## src/rtl/basic_i2s_receive.sv

```systemverilog
// -----------------------------------------------------------------------------
// basic_i2s_receive
//   Philips-I2S receiver. The external SCK/WS/SD lines are oversampled in the
//   clk domain, each word is deserialised MSB first, and every completed
//   left/right pair is presented on a valid/ready output. clk must run at least
//   4x SCK (8x nominal).
//
// Parameters
//   DATA_WIDTH   bits per captured sample word (slot bits beyond this dropped)
//   SYNC_STAGES  flops per input synchroniser (>= 2)
//
// Ports
//   clk          system clock, all logic on rising edge
//   rst_n        synchronous reset, active low
//   sck, ws, sd  I2S bit clock, word select (0=left, 1=right), serial data
//   data_left    left sample of the presented pair
//   data_right   right sample of the presented pair
//   out_valid    pair valid, held until out_ready
//   out_ready    consumer accepts the pair when out_valid && out_ready
//   overrun      sticky flag: a completed pair was dropped (reset clears it)
//   len_err      one-clk pulse: a captured word's slot length != DATA_WIDTH
// -----------------------------------------------------------------------------
module basic_i2s_receive #(
    parameter int DATA_WIDTH  = 32,
    parameter int SYNC_STAGES = 2
) (
    input  logic                  clk,
    input  logic                  rst_n,
    input  logic                  sck,
    input  logic                  ws,
    input  logic                  sd,
    output logic [DATA_WIDTH-1:0] data_left,
    output logic [DATA_WIDTH-1:0] data_right,
    output logic                  out_valid,
    input  logic                  out_ready,
    output logic                  overrun,
    output logic                  len_err
);

    typedef enum logic {
        ST_SYNC = 1'b0,
        ST_RUN  = 1'b1
    } state_t;

    localparam logic [7:0] DW8 = 8'(DATA_WIDTH);

    genvar gi;

    // ------------------------------------------------------------------
    // Input synchronisers: {sck, ws, sd} travel together through the same
    // number of stages so the sampled ws/sd line up with the detected edge.
    // ------------------------------------------------------------------
    for (gi = 0; gi < SYNC_STAGES; gi++) begin : g_sync
        logic [2:0] stage_reg;
        if (gi == 0) begin : g_in
            always_ff @(posedge clk) begin
                if (!rst_n) begin
                    stage_reg <= '0;
                end else begin
                    stage_reg <= {sck, ws, sd};
                end
            end
        end else begin : g_chain
            always_ff @(posedge clk) begin
                if (!rst_n) begin
                    stage_reg <= '0;
                end else begin
                    stage_reg <= g_sync[gi-1].stage_reg;
                end
            end
        end
    end

    logic sck_s;
    logic ws_s;
    logic sd_s;
    assign sck_s = g_sync[SYNC_STAGES-1].stage_reg[2];
    assign ws_s  = g_sync[SYNC_STAGES-1].stage_reg[1];
    assign sd_s  = g_sync[SYNC_STAGES-1].stage_reg[0];

    // ------------------------------------------------------------------
    // State
    // ------------------------------------------------------------------
    state_t                  state_reg;
    state_t                  state_next;
    logic                    sck_prev_reg;
    logic                    ws_prev_reg;
    logic [7:0]              bit_cnt_reg;
    logic [DATA_WIDTH-1:0]   shift_reg;
    logic [DATA_WIDTH-1:0]   left_hold_reg;
    logic                    left_ok_reg;
    logic [DATA_WIDTH-1:0]   data_left_reg;
    logic [DATA_WIDTH-1:0]   data_right_reg;
    logic                    out_valid_reg;
    logic                    overrun_reg;
    logic                    len_err_reg;

    logic                    sck_rise;
    logic                    boundary;
    logic [DATA_WIDTH-1:0]   bit_mask;
    logic [DATA_WIDTH-1:0]   word_cap;
    logic [7:0]              word_len;
    logic                    len_bad;
    logic                    capture_left;
    logic                    pair_done;
    logic                    load_out;

    assign sck_rise = sck_s & ~sck_prev_reg;
    // A change of WS seen at an SCK rise marks the LSB of the outgoing word.
    assign boundary = sck_rise & (ws_s != ws_prev_reg);

    // One-hot position for the current bit: bit index k lands at DATA_WIDTH-1-k,
    // so short words come out MSB-aligned and bits past DATA_WIDTH hit nothing.
    for (gi = 0; gi < DATA_WIDTH; gi++) begin : g_mask
        assign bit_mask[DATA_WIDTH-1-gi] = (bit_cnt_reg == 8'(gi));
    end

    // Unwritten positions are still zero, so OR-ing in the bit is enough.
    assign word_cap = shift_reg | (bit_mask & {DATA_WIDTH{sd_s}});
    assign word_len = (bit_cnt_reg == 8'hFF) ? 8'hFF : (bit_cnt_reg + 8'd1);
    assign len_bad  = (word_len != DW8);

    // ------------------------------------------------------------------
    // FSM next-state and per-boundary decisions
    // ------------------------------------------------------------------
    always_comb begin
        state_next   = state_reg;
        capture_left = 1'b0;
        pair_done    = 1'b0;
        case (state_reg)
            ST_SYNC: begin
                if (boundary) begin
                    state_next = ST_RUN;
                end
            end
            ST_RUN: begin
                if (boundary) begin
                    if (!ws_prev_reg) begin
                        capture_left = 1'b1;
                    end else if (left_ok_reg) begin
                        pair_done = 1'b1;
                    end
                end
            end
            default: begin
                state_next = ST_SYNC;
            end
        endcase
    end

    // A finished pair is loaded when the output slot is free or being freed
    // in this same clock; otherwise it is dropped.
    assign load_out = pair_done & (~out_valid_reg | out_ready);

    always_ff @(posedge clk) begin
        if (!rst_n) begin
            state_reg <= ST_SYNC;
        end else begin
            state_reg <= state_next;
        end
    end

    // ------------------------------------------------------------------
    // Datapath
    // ------------------------------------------------------------------
    always_ff @(posedge clk) begin
        if (!rst_n) begin
            sck_prev_reg   <= 1'b0;
            ws_prev_reg    <= 1'b0;
            bit_cnt_reg    <= '0;
            shift_reg      <= '0;
            left_hold_reg  <= '0;
            left_ok_reg    <= 1'b0;
            data_left_reg  <= '0;
            data_right_reg <= '0;
            out_valid_reg  <= 1'b0;
            overrun_reg    <= 1'b0;
            len_err_reg    <= 1'b0;
        end else begin
            sck_prev_reg <= sck_s;
            if (sck_rise) begin
                ws_prev_reg <= ws_s;
            end

            if (boundary) begin
                shift_reg   <= '0;
                bit_cnt_reg <= '0;
            end else if (sck_rise && (state_reg == ST_RUN)) begin
                shift_reg   <= word_cap;
                bit_cnt_reg <= word_len;
            end

            if (capture_left) begin
                left_hold_reg <= word_cap;
                left_ok_reg   <= 1'b1;
            end else if (pair_done) begin
                left_ok_reg   <= 1'b0;
            end

            len_err_reg <= boundary && (state_reg == ST_RUN) && len_bad;

            if (load_out) begin
                data_left_reg  <= left_hold_reg;
                data_right_reg <= word_cap;
                out_valid_reg  <= 1'b1;
            end else if (out_valid_reg && out_ready) begin
                out_valid_reg  <= 1'b0;
            end

            if (pair_done && !load_out) begin
                overrun_reg <= 1'b1;
            end
        end
    end

    assign data_left  = data_left_reg;
    assign data_right = data_right_reg;
    assign out_valid  = out_valid_reg;
    assign overrun    = overrun_reg;
    assign len_err    = len_err_reg;

endmodule

```

## config.mk

```make
export PLATFORM = ihp-sg13g2
export DESIGN_NAME = basic_i2s_receive
export DESIGN_NICKNAME = d
export VERILOG_FILES = /design/src/rtl/basic_i2s_receive.sv
export SDC_FILE = /design/constraint.sdc
export NUM_CORES = 1
export LEC_CHECK = 0
export BUFFER_PORTS_ARGS = -buffer_cell sg13g2_buf_2
export CORE_MARGIN = 20
export CORE_UTILIZATION = 53
export CTS_CLUSTER_DIAMETER = 120
export CTS_CLUSTER_SIZE = 4
export DETAILED_ROUTE_END_ITERATION = 10
export HOLD_SLACK_MARGIN = 0.06
export PLACE_DENSITY_LB_ADDON = 0.1
export SLEW_MARGIN = 25
export SYNTH_ARGS = -nofsm -noshare
export SYNTH_HDL_FRONTEND = slang
export SYNTH_SLANG_ARGS = --single-unit
```

## constraint.sdc

```tcl
create_clock -name clk -period 1.36 [get_ports clk]
set_input_delay 0.272 -clock clk [delete_from_list [all_inputs] [get_ports clk]]
set_output_delay 0.272 -clock clk [all_outputs]
set_load 0.01 [all_outputs]
```

Yosys cells after proc, flatten, opt, wreduce, memory -nomap -nowiden

Cells that the tools add are included.

Flip-flop bits (word level): 149
Bits of input ports: 6
Output and inout bits: 67

$add $sub $neg: 1
Equality and inequality tests: 34
Muxes and demuxes: 14
Bitwise operators: 9
Reduce and logical (&&, ||, !) cells: 10

Operators with widths:

| kind                                                  | count |
|---|---|
| == test 8 x 5 -> 1 bit, second input constant         | 16 |
| == test 8 x 4 -> 1 bit, second input constant         | 8 |
| bitwise AND 32 bit                                    | 1 |
| == test 8 x 3 -> 1 bit, second input constant         | 4 |
| bitwise OR 32 bit                                     | 1 |
| == test 8 x 2 -> 1 bit, second input constant         | 2 |
| 2-to-1 mux 1 bit                                      | 13 |
| adder 8 x 1 -> 8 bit, second input constant           | 1 |
| == test 8 x 1 -> 1 bit, second input constant         | 1 |
| == test 8 bit, second input constant                  | 1 |
| logical NOT 8 bit                                     | 1 |
| 2-to-1 mux 8 bit                                      | 1 |
| inequality test 8 x 6 -> 1 bit, second input constant | 1 |
| logical AND 1 bit                                     | 5 |
| nonzero test 2 bit                                    | 2 |
| bitwise AND 1 bit                                     | 3 |
| inverter 1 bit                                        | 3 |
| OR reduction 2 bit                                    | 1 |
| logical NOT 1 bit                                     | 1 |
| inequality test 1 bit                                 | 1 |
| bitwise OR 1 bit                                      | 1 |

Longest topological paths before layout

Gate-level depths: netlist of the first run.

Depth in word-level cells: 8
Mapped depth: 8

Worst setup path before layout of the first run

Ideal clock, no wire load.

Path type: register -> register
Start: register bit_cnt_reg[3]
End: register bit_cnt_reg[6]
Library setup time: 0.138 ns
Data arrival time: 0.927 ns
Path slack: 0.295 ns
Cell stages (with the launch flop): 8
Path buffers: 3
Clock period less this slack: 1.065 ns
Path through: dfrbpq_1 -> buf_8 -> and4_1 -> buf_2 -> and4_1 -> buf_1 -> nand2_1 -> a221oi_1

Longest elaborated chain between the ends: 2
Elaborated cells on any way between the ends: 3
Classes of those cells: add/sub: 1; eq/ne: 1; mux: 1

Ends and longest elaborated chain:

| element                                                      | RTL line | RTL |
|---|---|---|
| start, declared                                              | 88       | `logic [7:0] bit_cnt_reg;` |
| start signal, assigned                                       | 190      | `bit_cnt_reg <= word_len;` |
| adder 8 x 1 -> 8 bit / == test 8 bit (equally long branches) | 120      | `assign word_len = (bit_cnt_reg == 8'hFF) ? 8'hFF : (bit_cnt_reg + 8'd1);` |
| 2-to-1 mux 8 bit *                                           | 120      |  |

Mark *: on every way between the ends. The rest lies on a longest branch, timed or not.
A chain may end at the register's enable or synchronous reset.

Worst setup path after layout of the first run

Start: register ws_prev_reg
End: register data_right_reg[8], in the netlist data_right[8]

Longest elaborated chain between the ends: 5
Elaborated cells on any way between the ends: 6
Classes of those cells: eq/ne: 1; mux: 3; bitwise: 2

Ends and longest elaborated chain:

| element                | RTL line | RTL |
|---|---|---|
| start, declared        | 87       | `logic ws_prev_reg;` |
| start signal, assigned | 182      | `ws_prev_reg <= ws_s;` |
| inequality test 1 bit  | 110      | `assign boundary = sck_rise & (ws_s != ws_prev_reg);` |
| bitwise AND 1 bit      | 110      |  |
| 2-to-1 mux 1 bit *     | 137      | `if (boundary) begin` |
| 2-to-1 mux 1 bit *     | 130      | `case (state_reg)` |
| bitwise AND 1 bit *    | 153      | `assign load_out = pair_done & (~out_valid_reg \| out_ready);` |
| end signal, assigned   | 204      | `data_right_reg <= word_cap;` |
| end, declared          | 93       | `logic [DATA_WIDTH-1:0] data_right_reg;` |

Marked as above.

==> reports/qor.csv, run 1 <==
stage,metric,value,unit
status,run status,finished with violations,
status,failing checks,max-fanout violations,
timing,Worst-Margin Slew,0.340,ns
timing,Tmin final,1.27,ns
cts,cts bufs inserted,49,
route,initial DRC count,316,
global_routing,largest net degree at the start of global routing,17,
route,via count,5239,
yosys,#FFs+latches synth,149,
timing,worst clock skew,0.0170,ns
timing,Setup TNS,0,ns
floorplan,initial core utilization,55.1,%
setup_path,Worst setup SP type,flop,
route,Routed WL per cell,23.3,um
cts,Clock Latency Late Sink,0.38,ns
final_layout,"commonest non-fill, non-tap cells in the layout","171 x a21oi_1, 149 x dfrbpq_1, 149 x tiehi",
global_routing,total track usage,8.63,%
route,drt pass-1 iters,4,
setup_path,worst-path maximum fanout,8,
cts,post-cts sizing count,0,
final_layout,n_diodes,0,
final_layout,design area,15300,um^2
cts,clock slew at reported path FFs,0.03,ns
cts,Post CTS Setup Buffer Count,0,
global_routing,first-pass GRT wire length,35800,um
final_layout,share of post-route cells with drive strength above 1,15.5,%
floorplan,Die ar.,35700,um^2
final_layout,Final #Nets,961,
placement,placed instance area,13700,um^2
floorplan,# Taps,0,
floorplan,Die Wd,189,um
setup_path,"Max stage delay cell, worst path",dfrbpq_1,
power_and_ir_drop,VDD IR-drop max,21.2,mV
final_layout,"most common cell after layout, fill and taps aside",a21oi_1,
power_and_ir_drop,Power Density,725,nW/um^2
timing,Max Fclk,786,MHz
final_layout,FILL cells,977,
timing,pins over their fanout limit,1,
timing,Final Hold Fails,0,
final_layout,Layout area overhead,30.3,%
cts,CTS sink cnt,149,
setup_path,crit path DAT,1.52,ns
route,drc violations,0,
timing,RSZ-0062 raised after global routing,false,
yosys,synthesized area per cell,18.4,um^2
route,DR vias/cell,5.43,
yosys,synth unique cells,26,
global_routing,initial antenna violation count,0,
floorplan,Die H,189,um
timing,Slew Limit Fails,0,
setup_path,CP endpoint kind,flop,
timing,fin crit share,93.5,%
setup_path,cell breakdown of the critical path,"nor2b_1, and4_1, buf_8, buf_2, buf_1, o21ai_1, a21oi_1",
route,Final ANT Viol Nets,0,
cts,CTS root buffer,buf_8,
yosys,yosys warns,1,
floorplan,row count,38,
cts,Longest Clk Path Bufs,3,
setup_path,"Req. time, crit path",1.61,ns
timing,Slew HR,86.5,%
min_path,worst hold path class,primary input to flop,
power_and_ir_drop,static leakage,0.474,uW
placement,DP HPWL,17000,um
floorplan,I/O Pins,73,
placement,port bufs,72,
setup_path,CP Class,flop to flop,
cts,CTS tree,done,
yosys,Synth Cell Area,11800,um^2
yosys,sequential fraction of the synthesis area,62.0,%
job,Max-Cap Viols,0,
timing,setup violators final,0,
global_routing,vias in the first global route,5496,
setup_path,CP peak stage delay,0.23,ns
route,drt total wl,22500,um
yosys,most used flip-flop cell after synthesis,dfrbpq_1,
placement,placer congestion estimate,0.501,
yosys,Gate Count Post-Synth,640,
cts,# H-tree levels,5,
global_routing,GRT overflow,0,
floorplan,core area,21400,um^2
[worst max-delay path, delay by kind of cell (launching register included)]
| kind | cells | cell delay [ns] |
|---|---|---|
| and+or+nand+nor | 2 | 0.35 |
| AOI/OAI and AO/OA | 2 | 0.18 |
| buffers and inverters | 3 | 0.38 |
| DFF | 1 | 0.23 |
[report_power, final]
part	switching [uW]	total [uW]	internal (uW)
combinational	108	139	30.6
sequential	3.66	5950	5950
clock	1520	5030	3510
[layer usage]
layer   global-route usage, %  wire (um)
Metal3                   13.6       9890
Metal4                      0        557
Metal2                   21.8      12000
Metal5                      0          0
[timing repair]
item	in CTS	in global routing
hold buffers	3	0
endpoints found under the hold margin	3	0
setup endpoints to repair	0	0
[metrics by stage]
step / total power [uW] / util (%) / setup slack, ns / hold slack (ns) / std cells
CTS: 11200 / 71.8 / 0.0936 / 0.119 / 964
detailed placement: 6120 / 64.2 / 0.0775 / 0.257 / 901
finish: 11100 / 71.8 / 0.0881 / 0.136 / 964
global route: 11400 / 71.8 / 0.00386 / 0.133 / 964
floorplan: 6100 / - / 0.295 / 0.249 / 788
global placement: 6120 / 64.2 / 0.134 / 0.254 / 901
[worst paths after layout]
kind                     startpoint                endpoint  slack, ns  depth (start not counted)
min reg2reg  g_sync[0].stage_reg[1]  g_sync[1].stage_reg[1]       0.26                          1
min                           rst_n           data_right[1]       0.14                          3
max                     ws_prev_reg           data_right[8]       0.09                          7
max reg2reg             ws_prev_reg           data_right[8]       0.09                          7
[synth_stat cells (2+ instances only)]
cell,n,area [um^2]
a21oi_1,171,1550
dfrbpq_1,149,7300
o21ai_1,69,626
nand2_1,45,327
nand2b_1,37,336
nor2_1,36,261
buf_2,28,254
buf_1,21,152
nor2b_1,16,145
and2_1,13,118
nor3_1,11,99.8
inv_1,9,49.0
nor4_2,7,152
buf_4,6,87.1
buf_8,5,118
and4_1,3,43.5
nand3_1,3,27.2
and3_1,2,25.4
nor4_1,2,21.8
[final cells by class]
class	instances	area, um^2	share of cell area (%)
Clock inverter	11	59.9	0.390
Multi-Input combinational cell	421	3810	24.8
Timing Repair Buffer	176	1540	10.0
Clock buffer	49	1500	9.81
Inverter	9	49.0	0.319
Tie cell	149	1080	7.05
Sequential cell	149	7300	47.6
[logic make-up after synthesis]
group                     share of synthesized area, %
and+or+nand+nor                                   13.6
other                                           0.0616
AOI/OAI and AO/OA                                 18.6
buffers and inverters                             5.61
xor gates and xnor gates                         0.123
DFF                                               62.0
(Power assumes the default switching activity.)
==> inputs of run 2 (changes only) <==
--- a/config.mk
+++ b/config.mk
@@ -6,8 +6,8 @@
 export NUM_CORES = 1
 export LEC_CHECK = 0
 export BUFFER_PORTS_ARGS = -buffer_cell sg13g2_buf_2
-export CORE_MARGIN = 20
-export CORE_UTILIZATION = 53
+export CORE_MARGIN = 17
+export CORE_UTILIZATION = 42
 export CTS_CLUSTER_DIAMETER = 120
 export CTS_CLUSTER_SIZE = 4
 export DETAILED_ROUTE_END_ITERATION = 10
==> run 2 against run 1 <==
Compared with the run above:
- largest cell class unchanged
- register-to-register slack about the same
- core utilization shrank 15 points
- hold slack better by 0.0030 ns
- largest power group unchanged
- via count fell by 0.27%
- critical endpoint is now left_hold_reg[8]
- the run still ends with max-fanout violations unresolved
- highest routed layer unchanged
==> reports/qor.csv, run 2 (same netlist as run 1, synthesis figures left out) <==
stage,metric,value,unit
setup_path,"Max stage delay cell, worst path",nor4_2,
floorplan,row count,43,
cts,cts bufs inserted,49,
setup_path,"delay-heaviest family, CP",simple AND/OR/NAND/NOR gates,
timing,worst clock skew,0.00640,ns
cts,Clock Latency Late Sink,0.37,ns
final_layout,Layout area overhead,30.9,%
final_layout,design area,15400,um^2
setup_path,RR Endpoint,left_hold_reg[8],
setup_path,R2R Setup Slk,0.1,ns
final_layout,"commonest non-fill, non-tap cells in the layout","171 x a21oi_1, 149 x dfrbpq_1, 149 x tiehi",
timing,Setup TNS,0,ns
final_layout,FILL cells,1495,
global_routing,initial antenna violation count,0,
timing,setup violators final,0,
setup_path,R2R depth,5,
min_path,Hold Path End,out_valid,
power_and_ir_drop,Power Density,722,nW/um^2
route,initial DRC count,243,
timing,Final WS setup,0.0988,ns
global_routing,largest net degree at the start of global routing,17,
power_and_ir_drop,VDD IR-drop max,9.18,mV
cts,post-cts sizing count,0,
timing,Slew Limit Fails,0,
floorplan,Die H,201,um
final_layout,Final #Nets,967,
min_path,hold wc startpoint,out_ready,
global_routing,total track usage,7.81,%
route,Routed WL per cell,23.7,um
cts,clock slew at reported path FFs,0.03,ns
route,drt pass-1 iters,4,
cts,# H-tree levels,5,
floorplan,I/O Pins,73,
route,drc violations,0,
power_and_ir_drop,static leakage,0.817,uW
floorplan,# Taps,0,
route,Final ANT Viol Nets,0,
placement,DP HPWL,17500,um
status,failing checks,max-fanout violations,
power_and_ir_drop,total chip power,11100,uW
floorplan,core area,27200,um^2
setup_path,RR Startpoint,bit_cnt_reg[6],
final_layout,n_diodes,0,
route,via count,5225,
setup_path,"Buf+Inv Stages, Crit Path",1,
setup_path,CP dominant cell by count,a21oi_1,
setup_path,CP endpoint kind,flop,
timing,Tmin final,1.26,ns
timing,RSZ-0062 raised after global routing,false,
min_path,hold path cells,3,
setup_path,worst-path maximum fanout,7,
cts,CTS root buffer,buf_8,
placement,Post-Place Setup Slack,0.0930,ns
setup_path,Worst setup SP type,flop,
setup_path,cell breakdown of the critical path,"or2_2, buf_4, nor4_2, a21oi_1, a21oi_1",
min_path,worst hold path class,primary input to flop,
cts,Longest Clk Path Bufs,3,
timing,Slew HR,89.2,%
setup_path,CP Class,flop to flop,
global_routing,GRT overflow,0,
final_layout,share of post-route cells with drive strength above 1,15.7,%
floorplan,initial core utilization,43.4,%
route,drt total wl,23000,um
placement,placed instance area,13800,um^2
floorplan,Die ar.,40600,um^2
global_routing,first-pass GRT wire length,36100,um
cts,CTS tree,done,
setup_path,CP peak stage delay,0.26,ns
floorplan,Die Wd,201,um
timing,fin crit share,92.7,%
global_routing,vias in the first global route,5632,
timing,Max Fclk,793,MHz
route,DR vias/cell,5.39,
status,run status,finished with violations,
timing,Worst-Margin Slew,0.271,ns
job,Max-Cap Viols,0,
setup_path,crit path DAT,1.50,ns
placement,placer congestion estimate,0.486,
final_layout,Layout Utilization,56.8,%
setup_path,"Req. time, crit path",1.60,ns
timing,pins over their fanout limit,1,
timing,Final Hold Fails,0,
final_layout,"most common cell after layout, fill and taps aside",a21oi_1,
placement,port bufs,72,
cts,CTS sink cnt,149,
run 2: per-stage QoR:
step           hold WS (ns)  cells
2_1_floorplan         0.249    788
4_1_cts               0.119    970
6_report              0.139    970
5_1_grt               0.121    970
3_5_place_dp          0.264    907
3_3_place_gp          0.258    907
run 2: cell type report:
type	count	area, um^2	area share (%)
Clock buffer	49	1500	9.76
Clock inverter	11	59.9	0.388
Inverter	9	49.0	0.318
Multi-Input combinational cell	421	3810	24.7
Sequential cell	149	7300	47.4
Tie cell	149	1080	7.02
Timing Repair Buffer	182	1610	10.5
run 2: worst max path at each step:
stage          cells past startpoint      startpoint                to
6_report                           5  bit_cnt_reg[6]  left_hold_reg[8]
5_1_grt                            5  bit_cnt_reg[6]  left_hold_reg[8]
4_1_cts                            5  bit_cnt_reg[6]    data_right[11]
3_5_place_dp                       8       out_ready      data_left[8]
3_3_place_gp                       8       out_ready      data_left[8]
2_1_floorplan                      7  bit_cnt_reg[3]    bit_cnt_reg[6]
run 2: per-layer routing:
layer	routed length (um)	part of all wire, %	up-vias	global-route usage [%]
Metal1	-	-	2821	-
Metal2	11700	51	2366	18.5
Metal3	11000	48	38	13.3
Metal4	247	1.1	0	0
Metal5	0	0	-	0
run 2: power breakdown:
part	internal [uW]	switching, uW
Sequential	5950	3.64
Combinational	32.3	109
Clock	3510	1530
run 2: what timing repair did:
item | in CTS | in global routing
hold endpoints to repair | 3 | 0
setup buffers | 0 | 0
hold buffers | 3 | 0
run 2: worst min-delay path, delay by kind of cell:
kind / cells / cell delay [ns]
and+or+nand+nor: 1 / 0.08
AOI/OAI and AO/OA: 1 / 0.06
buffers and inverters: 1 / 0.05
==> inputs of run 3 (changes only) <==
--- a/config.mk
+++ b/config.mk
@@ -12,7 +12,6 @@
 export CTS_CLUSTER_SIZE = 4
 export DETAILED_ROUTE_END_ITERATION = 10
 export HOLD_SLACK_MARGIN = 0.06
-export PLACE_DENSITY_LB_ADDON = 0.1
 export SLEW_MARGIN = 25
 export SYNTH_ARGS = -nofsm -noshare
 export SYNTH_HDL_FRONTEND = slang
==> run 3 against run 2 <==
Compared with the run above:
- clock-buffer cell count unchanged
- setup slack worse by 0.0017 ns
- power up 0.30%
- the flow still finishes with violations (max-fanout violations)
- critical endpoint is now data_right[21]
- highest routed layer is now Metal5
==> reports/qor.csv, run 3 (same netlist as run 1, synthesis figures left out) <==
stage,metric,value,unit
min_path,worst hold path class,primary input to flop,
placement,port bufs,72,
cts,Clock Latency Late Sink,0.37,ns
floorplan,initial core utilization,43.4,%
timing,Worst-Margin Slew,0.321,ns
timing,fin crit share,92.9,%
final_layout,Layout area overhead,31.0,%
cts,# H-tree levels,5,
final_layout,share of post-route cells with drive strength above 1,16.4,%
placement,placer congestion estimate,0.482,
floorplan,I/O Pins,73,
timing,Final WS setup,0.0971,ns
final_layout,n_diodes,0,
route,Routed WL per cell,23.5,um
setup_path,"Req. time, crit path",1.60,ns
timing,Setup TNS,0,ns
cts,Longest Clk Path Bufs,3,
job,Max-Cap Viols,0,
timing,Max Fclk,792,MHz
power_and_ir_drop,static leakage,0.826,uW
route,initial DRC count,224,
final_layout,Final #Nets,962,
final_layout,Non-Filler Instances,965,
power_and_ir_drop,VDD IR-drop max,12.8,mV
setup_path,Worst setup SP type,flop,
power_and_ir_drop,Power Density,724,nW/um^2
final_layout,Seq. cell area,7300,um^2
setup_path,CP Class,flop to flop,
final_layout,"most common cell after layout, fill and taps aside",a21oi_1,
floorplan,core area,27200,um^2
final_layout,FILL cells,1477,
cts,CTS sink cnt,149,
setup_path,crit path DAT,1.50,ns
cts,CTS tree,done,
setup_path,worst-path maximum fanout,8,
route,drc violations,0,
cts,CTS root buffer,buf_8,
cts,clock slew at reported path FFs,0.03,ns
global_routing,largest net degree at the start of global routing,17,
floorplan,Die H,201,um
placement,DP HPWL,17400,um
timing,pins over their fanout limit,1,
final_layout,"commonest non-fill, non-tap cells in the layout","171 x a21oi_1, 149 x dfrbpq_1, 149 x tiehi",
floorplan,# Taps,0,
status,run status,finished with violations,
route,Final ANT Viol Nets,0,
timing,setup violators final,0,
route,DR vias/cell,5.38,
timing,Slew Limit Fails,0,
timing,Final Hold Fails,0,
route,drt total wl,22700,um
global_routing,vias in the first global route,5522,
setup_path,R2R Setup Slk,0.1,ns
floorplan,row count,43,
timing,Tmin final,1.26,ns
placement,Post-Place Setup Slack,0.0552,ns
global_routing,initial antenna violation count,0,
global_routing,total track usage,7.63,%
route,Metal4 Wirelength,281,um
placement,DP Cell Count,900,
route,DR WL Metal3,10100,um
cts,cts bufs inserted,49,
timing,Slew HR,87.2,%
route,wire length on Metal2,12300,um
final_layout,multi-input combinational cell area,3810,um^2
floorplan,Die Wd,201,um
floorplan,Die ar.,40600,um^2
global_routing,GRT overflow,0,
route,via count,5187,
timing,worst clock skew,0.0122,ns
global_routing,first-pass GRT wire length,35500,um
setup_path,CP endpoint kind,flop,
status,failing checks,max-fanout violations,
route,drt pass-1 iters,4,
-- run 3: cell types whose count changed in the layout (fill, tap and decap cells not counted) --
cell | previous run | this run
buf_1 | 84 | 74
and4_1 | 3 | 2
buf_8 | 38 | 42
buf_4 | 4 | 0
and4_2 | 0 | 1
buf_2 | 86 | 91
-- run 3: area by class of cell --
class                   count  share of cell area (%)
multi-input cells         421                    24.7
flip-flops and latches    149                    47.3
inverters                   9                   0.318
clock inverters            11                   0.388
repair buffers            177                    10.5
clock buffers              49                    9.75
tie cells                 149                    7.01
-- run 3: critical path, stage by stage, from the launching register on --
cell and delay [ns]:
dfrbpq_1 0.21, or2_2 0.22, buf_1 0.12, nor4_2 0.25, a21oi_1 0.21, a21oi_1 0.12
-- run 3: worst paths after layout --
check / cells past startpoint / start / to
hold reg to reg: 1 / g_sync[0].stage_reg[1] / g_sync[1].stage_reg[1]
setup reg to reg: 5 / bit_cnt_reg[5] / data_right[21]
hold / removal: 3 / out_ready / out_valid
setup / recovery: 5 / bit_cnt_reg[5] / data_right[21]
-- run 3: stage by stage --
stage / hold WS, ns / area (um^2) / util, % / total power [uW]
final: 0.156 / 15400 / 56.8 / 11200
after global routing: 0.164 / 15400 / 56.8 / 11400
after CTS: 0.139 / 15400 / 56.8 / 11200
after detailed placement: 0.256 / 13800 / 50.8 / 6130
after global placement: 0.253 / 13800 / 50.8 / 6120
after floorplan: 0.249 / 12800 / - / 6100
-- run 3: layer usage --
layer | global-route usage (%) | vias to the layer above | share of wire, %
Metal1 | - | 2804 | -
Metal2 | 19.1 | 2323 | 54
Metal3 | 12.1 | 57 | 45
Metal4 | 0.121 | 3 | 1.2
Metal5 | 0 | - | 0.026
-- run 3: report_power, final --
group | total, uW | switching, uW | internal, uW
Sequential | 5950 | 3.66 | 5950
Clock | 5070 | 1560 | 3510
Combinational | 140 | 109 | 31.7
-- run 3: timing repair --
action	4_1_cts	5_1_grt
hold endpoints to repair	3	0
gates resized for setup	0	1
setup endpoints to repair	0	8
setup buffers	0	2
hold buffers	3	0
